==> src/rtl/hba_pkg.sv <==
// Shared HBA definitions: address widths, command-byte field positions and
// the command master's FSM state encoding.
package hba_pkg;

    localparam int unsigned HBA_DBUS_W    = 8;
    localparam int unsigned HBA_PERIPH_AW = 4;
    localparam int unsigned HBA_REG_AW    = 8;
    localparam int unsigned HBA_CMD_W     = 8;

    // byte0 = {rnw, len-1[2:0], periph[3:0]}
    localparam int unsigned RNW_BIT    = 7;
    localparam int unsigned LEN_MSB    = 6;
    localparam int unsigned LEN_LSB    = 4;
    localparam int unsigned PERIPH_MSB = 3;

    typedef enum logic [2:0] {
        StIdle    = 3'd0,
        StGetReg  = 3'd1,
        StGetData = 3'd2,
        StXfer    = 3'd3,
        StGap     = 3'd4,
        StSendRsp = 3'd5
    } hba_state_e;

    // Burst length 1..8 decoded from the length-minus-one field of byte0.
    function automatic logic [3:0] cmd_len(input logic [HBA_CMD_W-1:0] b);
        return {1'b0, b[LEN_MSB:LEN_LSB]} + 4'd1;
    endfunction

endpackage

==> src/rtl/hba_ack_timer.sv <==
// Loadable down-counter that strobes expired_o on its last enabled cycle;
// used by HBA masters to bound the wait for a slave acknowledge.
module hba_ack_timer #(
    parameter int unsigned Width = 8
) (
    input  logic             clk_i,
    input  logic             rst_i,
    input  logic             load_i,
    input  logic             en_i,
    input  logic [Width-1:0] load_val_i,
    output logic             expired_o
);

    logic [Width-1:0] count_q;

    always_ff @(posedge clk_i) begin
        if (rst_i) begin
            count_q <= '0;
        end else if (load_i) begin
            count_q <= load_val_i;
        end else if (en_i && (count_q != '0)) begin
            count_q <= count_q - Width'(1);
        end
    end

    assign expired_o = en_i && !load_i && (count_q == '0);

endmodule

==> src/rtl/hba_cmd_master.sv <==
// HBA bus master: decodes a byte-stream command channel into HBA read/write
// bursts with register auto-increment and returns read data as bytes.
module hba_cmd_master
    import hba_pkg::*;
#(
    parameter int unsigned DBUS_WIDTH        = HBA_DBUS_W,
    parameter int unsigned PERIPH_ADDR_WIDTH = HBA_PERIPH_AW,
    parameter int unsigned REG_ADDR_WIDTH    = HBA_REG_AW,
    parameter int unsigned TIMEOUT_CYCLES    = 255,
    parameter logic [7:0]  TIMEOUT_DATA      = 8'hEE
) (
    input  logic                                        hba_clk,
    input  logic                                        hba_reset,
    input  logic [HBA_CMD_W-1:0]                        cmd_data,
    input  logic                                        cmd_valid,
    output logic                                        cmd_ready,
    output logic [7:0]                                  rsp_data,
    output logic                                        rsp_valid,
    input  logic                                        rsp_ready,
    output logic                                        hba_rnw,
    output logic                                        hba_select,
    output logic [PERIPH_ADDR_WIDTH+REG_ADDR_WIDTH-1:0] hba_abus,
    output logic [DBUS_WIDTH-1:0]                       hba_dbus,
    input  logic [DBUS_WIDTH-1:0]                       hba_dbus_slave,
    input  logic                                        hba_xferack,
    output logic                                        timeout_err
);

    localparam int unsigned AW     = PERIPH_ADDR_WIDTH + REG_ADDR_WIDTH;
    localparam int unsigned TimerW = $clog2(TIMEOUT_CYCLES);

    hba_state_e          state_q;
    logic                cmd_ready_q;
    logic                rsp_valid_q;
    logic [7:0]          rsp_data_q;
    logic                rnw_q;
    logic                select_q;
    logic [AW-1:0]       abus_q;
    logic [DBUS_WIDTH-1:0] dbus_q;
    logic                timeout_err_q;
    logic [3:0]          rem_q;

    logic cmd_accept;
    logic tmr_expired;

    assign cmd_accept = cmd_valid && cmd_ready_q;

    // Timer sits preloaded outside XFER so every transfer gets the full window.
    hba_ack_timer #(
        .Width(TimerW)
    ) u_ack_timer (
        .clk_i     (hba_clk),
        .rst_i     (hba_reset),
        .load_i    (state_q != StXfer),
        .en_i      (state_q == StXfer),
        .load_val_i(TimerW'(TIMEOUT_CYCLES - 1)),
        .expired_o (tmr_expired)
    );

    always_ff @(posedge hba_clk) begin
        if (hba_reset) begin
            state_q       <= StIdle;
            cmd_ready_q   <= 1'b0;
            rsp_valid_q   <= 1'b0;
            rsp_data_q    <= '0;
            rnw_q         <= 1'b0;
            select_q      <= 1'b0;
            abus_q        <= '0;
            dbus_q        <= '0;
            timeout_err_q <= 1'b0;
            rem_q         <= '0;
        end else begin
            timeout_err_q <= 1'b0;
            unique case (state_q)
                StIdle: begin
                    cmd_ready_q <= 1'b1;
                    if (cmd_accept) begin
                        rnw_q                      <= cmd_data[RNW_BIT];
                        rem_q                      <= cmd_len(cmd_data);
                        abus_q[AW-1:REG_ADDR_WIDTH] <=
                            PERIPH_ADDR_WIDTH'(cmd_data[PERIPH_MSB:0]);
                        state_q                    <= StGetReg;
                    end
                end
                StGetReg: begin
                    if (cmd_accept) begin
                        abus_q[REG_ADDR_WIDTH-1:0] <= REG_ADDR_WIDTH'(cmd_data);
                        if (rnw_q) begin
                            cmd_ready_q <= 1'b0;
                            select_q    <= 1'b1;
                            state_q     <= StXfer;
                        end else begin
                            state_q <= StGetData;
                        end
                    end
                end
                StGetData: begin
                    if (cmd_accept) begin
                        dbus_q      <= DBUS_WIDTH'(cmd_data);
                        cmd_ready_q <= 1'b0;
                        select_q    <= 1'b1;
                        state_q     <= StXfer;
                    end
                end
                StXfer: begin
                    // Ack wins over a simultaneous expiry.
                    if (hba_xferack || tmr_expired) begin
                        select_q <= 1'b0;
                        dbus_q   <= '0;
                        rem_q    <= rem_q - 4'd1;
                        state_q  <= StGap;
                        if (!hba_xferack) begin
                            timeout_err_q <= 1'b1;
                        end
                        if (rnw_q) begin
                            rsp_data_q <= hba_xferack ? 8'(hba_dbus_slave) : TIMEOUT_DATA;
                        end
                    end
                end
                StGap: begin
                    abus_q[REG_ADDR_WIDTH-1:0] <=
                        abus_q[REG_ADDR_WIDTH-1:0] + REG_ADDR_WIDTH'(1);
                    if (rnw_q) begin
                        rsp_valid_q <= 1'b1;
                        state_q     <= StSendRsp;
                    end else if (rem_q != '0) begin
                        cmd_ready_q <= 1'b1;
                        state_q     <= StGetData;
                    end else begin
                        cmd_ready_q <= 1'b1;
                        state_q     <= StIdle;
                    end
                end
                StSendRsp: begin
                    if (rsp_ready) begin
                        rsp_valid_q <= 1'b0;
                        if (rem_q != '0) begin
                            select_q <= 1'b1;
                            state_q  <= StXfer;
                        end else begin
                            cmd_ready_q <= 1'b1;
                            state_q     <= StIdle;
                        end
                    end
                end
                default: begin
                    state_q <= StIdle;
                end
            endcase
        end
    end

    assign cmd_ready   = cmd_ready_q;
    assign rsp_valid   = rsp_valid_q;
    assign rsp_data    = rsp_data_q;
    assign hba_rnw     = rnw_q;
    assign hba_select  = select_q;
    assign hba_abus    = abus_q;
    assign hba_dbus    = dbus_q;
    assign timeout_err = timeout_err_q;

endmodule

==> config.mk <==
export PLATFORM = ihp-sg13g2
export DESIGN_NAME = hba_cmd_master
export DESIGN_NICKNAME = d
export VERILOG_FILES = /design/src/rtl/hba_pkg.sv /design/src/rtl/hba_ack_timer.sv /design/src/rtl/hba_cmd_master.sv
export SDC_FILE = /design/constraint.sdc
export NUM_CORES = 1
export LEC_CHECK = 0
export BUFFER_PORTS_ARGS = -buffer_cell sg13g2_buf_4
export CAP_MARGIN = 20
export CORE_ASPECT_RATIO = 1.75
export CORE_MARGIN = 25
export CORE_UTILIZATION = 40
export CTS_CLUSTER_DIAMETER = 200
export DETAILED_ROUTE_END_ITERATION = 16
export PLACE_DENSITY = 0.68
export SETUP_SLACK_MARGIN = 0.2
export SLEW_MARGIN = 10
export SYNTH_ARGS = -nofsm -noshare
export SYNTH_HDL_FRONTEND = slang
export SYNTH_SLANG_ARGS = --single-unit
==> constraint.sdc <==
create_clock -name hba_clk -period 1.5 [get_ports hba_clk]
set_input_delay 0.3 -clock hba_clk [delete_from_list [all_inputs] [get_ports hba_clk]]
set_output_delay 0.3 -clock hba_clk [all_outputs]
set_load 0.02 [all_outputs]
# [Word level (Yosys, flattened, before mapping)]
# Index checks and enable logic that the tools add are counted.
[word_totals] register_bits=48 inputBits=21
[op_classes] addsub=4 n_eq_ne=16 n_mux=37 n_bitwise=2 n_reduce_logical=28
[ops] operator="2-to-1 mux 8 bit" count=5
[ops] operator="case mux 8 bit (2 select lines)" count=2
[ops] operator="inequality test 2 bit (second input constant)" count=10
[ops] operator="2-to-1 mux 3 bit" count=6
[ops] operator="case mux 3 bit (6 select lines)" count=1
[ops] operator="2-to-1 mux 1 bit" count=15
[ops] operator="AND reduction 7 bit" count=2
[ops] operator="AND reduction 3 bit" count=4
[ops] operator="nonzero test 2 bit" count=5
[ops] operator="adder 8 x 1 -> 8 bit (second input constant)" count=1
[ops] operator="zero test 8 bit" count=1
[ops] operator="2-to-1 mux 4 bit" count=2
[ops] operator="case mux 4 bit (2 select lines)" count=1
[ops] operator="nonzero test 4 bit" count=2
[ops] operator="nonzero test 8 bit" count=1
[ops] operator="subtractor 8 x 1 -> 8 bit (second input constant)" count=1
[ops] operator="equality test 3 x 2 -> 1 bit (second input constant)" count=2
[ops] operator="equality test 3 bit (second input constant)" count=2
[ops] operator="case mux 1 bit (5 select lines)" count=1
[ops] operator="AND reduction 5 bit" count=1
[ops] operator="nonzero test 5 bit" count=1
[ops] operator="adder 3 x 1 -> 4 bit (second input constant)" count=1
[ops] operator="logical AND 1 bit" count=4
[ops] operator="2-to-1 mux 2 bit" count=2
[ops] operator="other kinds (12)" count=14

# [Longest topological paths before layout]
# Gate-level depths: netlist of run 1.
[logic_depth] ltp_word=7 mapped_depth=7

# [By module]
# From an unflattened synthesis of run 1, not the netlist that was laid out.
[unflattened] cells_unflattened=318 hier_area_um2=4910.8
[modules_own_cells] mod="hba_cmd_master" instances=1 cells_per_inst=256 area_per_inst_um2=3942.0 seq_area_each_um2=1959.6
[modules_own_cells] mod="hba_ack_timer" instances=1 cells_per_inst=62 area_per_inst_um2=968.8 seq_area_each_um2=391.9

# [Least setup slack after synthesis of run 1]
# Ideal clock, no wire load.
[synth_path] path_kind="flip-flop to flip-flop" start="register u_ack_timer.count_q[7]" end="register state_q[2]" setup_ns=0.117 t_arrival_ns=1.006 required_time_ns=1.383 path_slack_ns=0.377 path_stages_with_launch=6 n_path_buf=0 period_less_slack_ns=1.123 cell_sequence="dfrbpq_1 -> nor4_2 -> a21oi_2 -> a221oi_1 -> and4_1 -> a21o_1"
[synth_via] elab_chain_cells=5
[synth_lines] item="start: declaration" line_no="hba_ack_timer.sv:14" rtl="logic [Width-1:0] count_q;"
[synth_lines] item="start signal: assignment" line_no="hba_ack_timer.sv:20" rtl="count_q <= load_val_i;"
[synth_lines] item="start signal: assignment" line_no="hba_ack_timer.sv:22" rtl="count_q <= count_q - Width'(1);"
[synth_lines] item="zero test 8 bit" line_no="hba_ack_timer.sv:26" rtl="assign expired_o = en_i && !load_i && (count_q == '0);"
[synth_lines] item="logical AND 1 bit" line_no="hba_ack_timer.sv:26"
[synth_lines] item="logical OR 1 bit" line_no="hba_cmd_master.sv:107" rtl="if (hba_xferack || tmr_expired) begin"
[synth_lines] item="inequality test 2 bit (no line)"
[synth_lines] item="AND reduction 5 bit (no line)"
[synth_lines] item="end signal: assignment" line_no="hba_cmd_master.sv:102" rtl="state_q <= StXfer;"
[synth_lines] item="end signal: assignment" line_no="hba_cmd_master.sv:111" rtl="state_q <= StGap;"
[synth_lines] item="end signal: assignment" line_no="hba_cmd_master.sv:125" rtl="state_q <= StSendRsp;"
[synth_lines] item="end: declaration" line_no="hba_cmd_master.sv:32" rtl="hba_state_e state_q;"
# Every way passes these cells.
# A chain may end at the register's enable or synchronous reset.

# [Worst setup path after layout of run 1]
[layout_path] start="register u_ack_timer.count_q[1]" end="register state_q[2]"
# Same word-level chain as after synthesis.

==> results.md, run 1 <==
- Status: finished, final reports clean
- CP arrival: 1.34 ns
- DIE HEIGHT: 194 um
- Worst slew pin tran: 0.329 ns
- Yosys reg bits: 48
- Post-synthesis sequential area ratio: 0.495
- Core area: 11400 um2
- Worst R2R Setup Slack: 0.22 ns
- Die footprint: 25700 um2
- CTS H-tree depth: 3
- DRT antenna net count: 0
- Worst path required time: 1.56 ns
- Clock Tree Buf Depth: 2
- Maxcap violations: 0
- Worst path cell trace: nor4_2 > a21oi_2 > buf_1 > a221oi_1 > buf_2 > and4_1 > a21o_1
- Syn Inst Count: 301
- LEAKAGE: 355 nW
- # fillers: 650
- R2R Path End: state_q[2]$_SDFFE_PP0P_
- HPWL after DPL: 8120 um
- TritonCTS buffer count: 9
- Standard-cell row count: 37
- Final Hold Viols: 0
- Yosys warns: 1
- Cell Area, Synth: 4750 um2
- Reg2reg path depth: 7
- Largest net degree at the start of global routing: 9
- Well tap count: 0
- Skew final: 0.00299 ns
- Vias: 2544
- CTS tree: built
- Initial DRT Pass Iterations: 5
- Clk slew on worst S/H paths: 0.03 ns
- F_max: 0.780 GHz
- CTS Hold Bufs: 0
- Hold path cells: 2
- Relative slew slack: 0.869
- First-pass GRT wire length: 16100 um
- Tot GR Track Use: 0.0565
- Setup Viol. Count Final: 0
- Minimum clock period: 1.28 ns
- Number of remaining DRC errors: 0
- Critical path startpoint: u_ack_timer.count_q[1]$_SDFFE_PP0P_
- Nets: 459
- Delay-heaviest family, CP: compound AO/OA/AOI/OAI gates
- Pwr/cell area: 552 nW/um2
- Share of cells above drive strength 1: 0.181
- Post-Syn Area per Cell: 15.8 um2
- Starting Density: 0.416
- Area grow syn2layout: 31.8%
- Routed len/inst: 24.1 um
- Hold slack: 0.285 ns
- Max-fanout violation count: 0
- RSZ-0062 raised after global routing: true
- Starting DRT DRC Count: 206
- Crit path buffers/inverters: 2
- Clock Tree Root: buf_8
- Worst R2R Start: u_ack_timer.count_q[1]$_SDFFE_PP0P_
- Final instance area: 6260 um2
- Die W: 132 um
- Number of port buffers: 53
- Initial antenna violation count: 0
- CP Class: flop to flop
- Worst-path fanout max: 5
- Grt ovf: 0
- Crit. path cell count: 7
- Post-synth cell types: 33
- Worst path slowest cell: dfrbpq_2
- Skew-Pair Late Insertion Delay: 0.17 ns
- Vias per cell: 5.83
- Ant diodes: 0
- CP Launch Type: flop
- Placed cell area: 5910 um2
- Final period util: 0.855
- Num Clock Sinks: 48
- Total wire length: 10500 um
- Max VDD drop: 0.00785 V
- Vias in the first global route: 2478
- Slowest stage delay, CP: 0.20 ns
- Worst hold-check path type: input pin to flop
- Crit path capture: state_q[2]$_SDFFE_PP0P_
- Endpoint class of the critical path: flop
- Ports: 54
- Setup TNS: 0 ns
- RD Place Congestion: 0.491
- Final count of pins violating max slew: 0
-- worst min path at each step --
stage	start	endpoint
2_1_floorplan	u_ack_timer.count_q[0]$_SDFFE_PP0P_	u_ack_timer.count_q[0]$_SDFFE_PP0P_
3_3_place_gp	rsp_data[3]$_SDFFE_PP0P_	rsp_data[3]$_SDFFE_PP0P_
3_5_place_dp	hba_dbus[4]$_SDFFE_PP0P_	hba_dbus[4]$_SDFFE_PP0P_
4_1_cts	hba_reset	state_q[1]$_SDFFE_PP0P_
5_1_grt	hba_reset	state_q[1]$_SDFFE_PP0P_
6_report	hba_reset	state_q[1]$_SDFFE_PP0P_
-- layout by cell type, fill, tap and decap left out, types with 3 or more instances in the layout --
cell type / Yosys / routed
tiehi: 1 / 48
a21oi_1: 43 / 43
inv_1: 11 / 11
nor2b_1: 5 / 5
nor3_1: 11 / 11
buf_1: 10 / 38
dfrbpq_2: 0 / 5
and4_1: 4 / 4
o21ai_1: 32 / 32
nand3b_1: 6 / 6
nor4_2: 2 / 3
and2_1: 7 / 7
nor2_1: 18 / 17
nand2_1: 32 / 32
buf_2: 3 / 5
xor2_1: 4 / 4
a21o_1: 6 / 6
nand2b_1: 13 / 13
nand4_1: 12 / 12
a22oi_1: 4 / 4
a221oi_1: 4 / 4
buf_8: 0 / 9
buf_4: 4 / 54
nand3_1: 5 / 5
dfrbpq_1: 48 / 43
-- routing by layer --
metal / global-route usage / wire, um / vias up / part of all wire
Metal1: - / - / 1329 / -
Metal3: 0.0782 / 4100 / 77 / 0.39
Metal5: 0 / 0 / - / 0
Metal2: 0.158 / 5890 / 1138 / 0.56
Metal4: 0 / 508 / 0 / 0.048
-- per-stage QoR --
stage / utilization / setup WS, ns / power (mW) / instances
floorplan: - / 0.377 / 2.39 / 348
global placement: 0.518 / 0.199 / 2.64 / 414
detailed placement: 0.518 / 0.196 / 2.65 / 414
CTS: 0.537 / 0.201 / 3.41 / 423
global route: 0.548 / 0.153 / 3.61 / 436
finish: 0.548 / 0.217 / 3.45 / 436
-- power by group --
part	internal (mW)	switching [mW]
clock network	0.441	0.318
registers	1.90	0.0787
logic	0.318	0.400
-- logic make-up (layout without fill, tap and decap cells) --
family                    Yosys count  in the layout  share of synthesized area
AOI/OAI and AO/OA                  90             90                      0.184
DFF                                48             48                      0.495
xor gates and xnor gates            6              6                     0.0183
and+or+nand+nor                   125            125                      0.245
buffers and inverters              29            117                     0.0489
muxes                               2              2                    0.00764
other                               1             48                    0.00153
-- final cells by class --
class | count | area [um2] | share of cell area
timing repair buffer | 97 | 1100 | 0.177
clock buffer | 9 | 212 | 0.0339
inverter | 11 | 59.9 | 0.00957
multi-input combinational | 223 | 2170 | 0.347
tie | 48 | 348 | 0.0557
sequential | 48 | 2360 | 0.377
-- synthesized netlist by cell type --
cell type / number / area, um2
or4_1: 1 / 14.5
nor4_1: 3 / 32.7
nand2b_1: 13 / 118
xor2_1: 4 / 58.1
o21ai_1: 32 / 290
mux2_1: 2 / 36.3
buf_1: 10 / 72.6
nor2_1: 18 / 131
dlygate4sd2_1: 1 / 14.5
nor4_2: 2 / 43.5
a21oi_2: 1 / 14.5
tiehi: 1 / 7.26
nor2b_1: 5 / 45.4
buf_2: 3 / 27.2
or3_1: 2 / 25.4
a221oi_1: 4 / 58.1
nor3_1: 11 / 99.8
buf_4: 4 / 58.1
a21oi_1: 43 / 390
nand3b_1: 6 / 76.2
or2_1: 2 / 18.1
nor3_2: 1 / 16.3
nand3_1: 5 / 45.4
inv_1: 11 / 59.9
and3_1: 1 / 12.7
a21o_1: 6 / 76.2
dfrbpq_1: 48 / 2350
xnor2_1: 2 / 29.0
a22oi_1: 4 / 43.4
nand2_1: 32 / 232
and2_1: 7 / 63.5
nand4_1: 12 / 131
and4_1: 4 / 58.1
-- repair_timing --
action | 4_1_cts | 5_1_grt
gates resized for setup | 0 | 10
endpoints found under the setup margin | 0 | 27
setup buffers | 0 | 13
-- state kept, by name, summed over array words and instances, names as in the netlist --
register and cells:
state_q 3, hba_dbus 8, rsp_data 8, hba_rnw 1
u_ack_timer.count_q 8, rsp_valid 1, timeout_err 1, hba_select 1
hba_abus 12, cmd_ready 1, rem_q 4
(Power assumes the default switching activity.)
==> inputs of run 2 (changes only) <==
--- a/config.mk
+++ b/config.mk
@@ -7,12 +7,14 @@
 export LEC_CHECK = 0
 export BUFFER_PORTS_ARGS = -buffer_cell sg13g2_buf_4
 export CAP_MARGIN = 20
+export CELL_PAD_IN_SITES_DETAIL_PLACEMENT = 0
+export CELL_PAD_IN_SITES_GLOBAL_PLACEMENT = 2
 export CORE_ASPECT_RATIO = 1.75
 export CORE_MARGIN = 25
-export CORE_UTILIZATION = 40
+export CORE_UTILIZATION = 36
 export CTS_CLUSTER_DIAMETER = 200
 export DETAILED_ROUTE_END_ITERATION = 16
-export PLACE_DENSITY = 0.68
+export PLACE_DENSITY = 0.88
 export SETUP_SLACK_MARGIN = 0.2
 export SLEW_MARGIN = 10
 export SYNTH_ARGS = -nofsm -noshare
==> results.md, run 2 (synthesized netlist as in run 1, its figures left out) <==
- Status: finished, final reports clean
- Die W: 137 um
- RSZ-0062 raised after global routing: true
- Sw Pwr: 0.795 mW
- Hold slack: 0.285 ns
- Grt ovf: 0
- Post-placement cell count: 418
- Vias in the first global route: 2492
- Endpoint class of the critical path: flop
- Footprint of the multi-input gates: 2190 um2
- Final count of pins violating max slew: 0
- Clk slew on worst S/H paths: 0.03 ns
- Ant diodes: 0
- Skew-Pair Late Insertion Delay: 0.18 ns
- Well tap count: 0
- Final std cells w/o fill: 437
- Final setup margin: 0.255 ns
- CTS Hold Bufs: 0
- Share of cells above drive strength 1: 0.183
- Clock Tree Buf Depth: 2
- # fillers: 782
- Core area: 12700 um2
- Largest register FFs: 12
- Slowest stage delay, CP: 0.21 ns
- Standard-cell row count: 39
- Worst path required time: 1.55 ns
- Final Hold Viols: 0
- R2R Path End: rsp_data[6]$_SDFFE_PP0P_
- Final period util: 0.830
- Commonest cells after routing, fill and taps aside: buf_4, dfrbpq_1, tiehi, a21oi_1, buf_1
- Worst R2R Setup Slack: 0.26 ns
- Placed cell area: 5940 um2
- Largest net degree at the start of global routing: 9
- Number of remaining DRC errors: 0
- Worst slew pin tran: 0.245 ns
- Pre-CTS setup slack: 0.205 ns
- Die footprint: 27600 um2
- Worst path cell trace: nor4_2 > a21oi_2 > buf_2 > nor3_2 > buf_8 > buf_1 > buf_1 > o21ai_1 > a21oi_1
- Routed len/inst: 25.5 um
- Switching part of the total: 0.230
- Reg2reg path depth: 9
- Overall power: 3.45 mW
- Worst R2R Start: u_ack_timer.count_q[7]$_SDFFE_PP0P_
- Clk pwr share: 0.221
- Starting Density: 0.375
- Initial DRT Pass Iterations: 4
- Minimum clock period: 1.24 ns
- CP arrival: 1.29 ns
- CTS tree: built
- Initial antenna violation count: 0
- HPWL after DPL: 8970 um
- Area grow syn2layout: 32.7%
- Clock Tree Root: buf_8
- Combinational Power Share: 0.206
- Hold path cells: 2
- Most common cell after layout, fill and taps aside: buf_4
- Maxcap violations: 0
- Setup TNS: 0 ns
- Core Util, Final: 0.497
- Max-fanout violation count: 0
- Worst-path fanout max: 5
- First-pass GRT wire length: 17300 um
- Vias per cell: 5.84
- CP dominant cell by count: buf_1
- Relative slew slack: 0.902
- RD Place Congestion: 0.477
- CP Class: flop to flop
- CP Launch Type: flop
- LEAKAGE: 425 nW
- Max VDD drop: 0.00372 V
- DIE HEIGHT: 202 um
- Cell internal pwr: 2.65 mW
- Sequential share of power: 0.573
- Vias: 2553
- Nets: 460
- CTS H-tree depth: 3
- Crit path buffers/inverters: 4
- Ports: 54
- DRT antenna net count: 0
- Setup Viol. Count Final: 0
- F_max: 0.803 GHz
- Worst path slowest cell: dfrbpq_1
- TritonCTS buffer count: 9
- Delay-heaviest family, CP: buffers and inverters
- Pwr/cell area: 547 nW/um2
- Starting DRT DRC Count: 147
- Register area: 2350 um2
- Total wire length: 11100 um
- Final instance area: 6300 um2
- Skew final: 0.00378 ns
- Number of port buffers: 53
- Hold EP: rem_q[2]$_SDFFE_PP0P_
- Worst hold-check path type: input pin to flop
- Hold_sp: hba_reset
- Tot GR Track Use: 0.0558
- Num Clock Sinks: 48
==> run 2: cell count changes in the layout (fill, tap and decap cells not counted), moves of 2 or more <==
cell and change:
dfrbpq_1 +5, dfrbpq_2 -5, buf_1 -3, buf_8 +2, buf_2 +3
==> run 2: worst max path at each step <==
stage,start,end,slack (ns),cells after the start
floorplan,u_ack_timer.count_q[7]$_SDFFE_PP0P_,state_q[2]$_SDFFE_PP0P_,0.38,5
global placement,state_q[0]$_SDFFE_PP0P_,state_q[2]$_SDFFE_PP0P_,0.12,6
detailed placement,cmd_valid,hba_dbus[7]$_SDFFE_PP0P_,0.20,7
CTS,state_q[0]$_SDFFE_PP0P_,state_q[2]$_SDFFE_PP0P_,0.21,6
global route,state_q[0]$_SDFFE_PP0P_,state_q[1]$_SDFFE_PP0P_,0.17,8
finish,u_ack_timer.count_q[7]$_SDFFE_PP0P_,rsp_data[6]$_SDFFE_PP0P_,0.26,9
==> run 2: power by group through the flow <==
| stage | Clock, mW | Sequential (mW) | Combinational (mW) |
|---|---|---|---|
| after floorplan | 0 | 2.00 | 0.384 |
| after CTS | 0.784 | 1.98 | 0.681 |
| after detailed placement | 0 | 1.99 | 0.679 |
| after global routing | 0.833 | 1.99 | 0.790 |
| final | 0.761 | 1.98 | 0.711 |
| after global placement | 0 | 1.99 | 0.678 |
==> run 2: layout make-up <==
cell class | count | share of cell area
tie | 48 | 0.0553
sequential | 48 | 0.373
multi-input combinational | 223 | 0.347
inverter | 11 | 0.00950
timing repair buffer | 98 | 0.181
clock buffer | 9 | 0.0337
==> run 2: what timing repair did <==
action / CTS / global route
endpoints found under the setup margin: 0 / 30
resized for setup: 0 / 11
setup buffers: 0 / 10
==> run 2: metal layers <==
| layer | vias to the layer above | part of all wire | wire length (um) | global-route usage |
|---|---|---|---|---|
| Metal4 | 0 | 0.045 | 501 | 0 |
| Metal2 | 1155 | 0.59 | 6560 | 0.159 |
| Metal1 | 1337 | - | - | - |
| Metal3 | 61 | 0.37 | 4080 | 0.0744 |
| Metal5 | - | 0 | 0 | 0 |
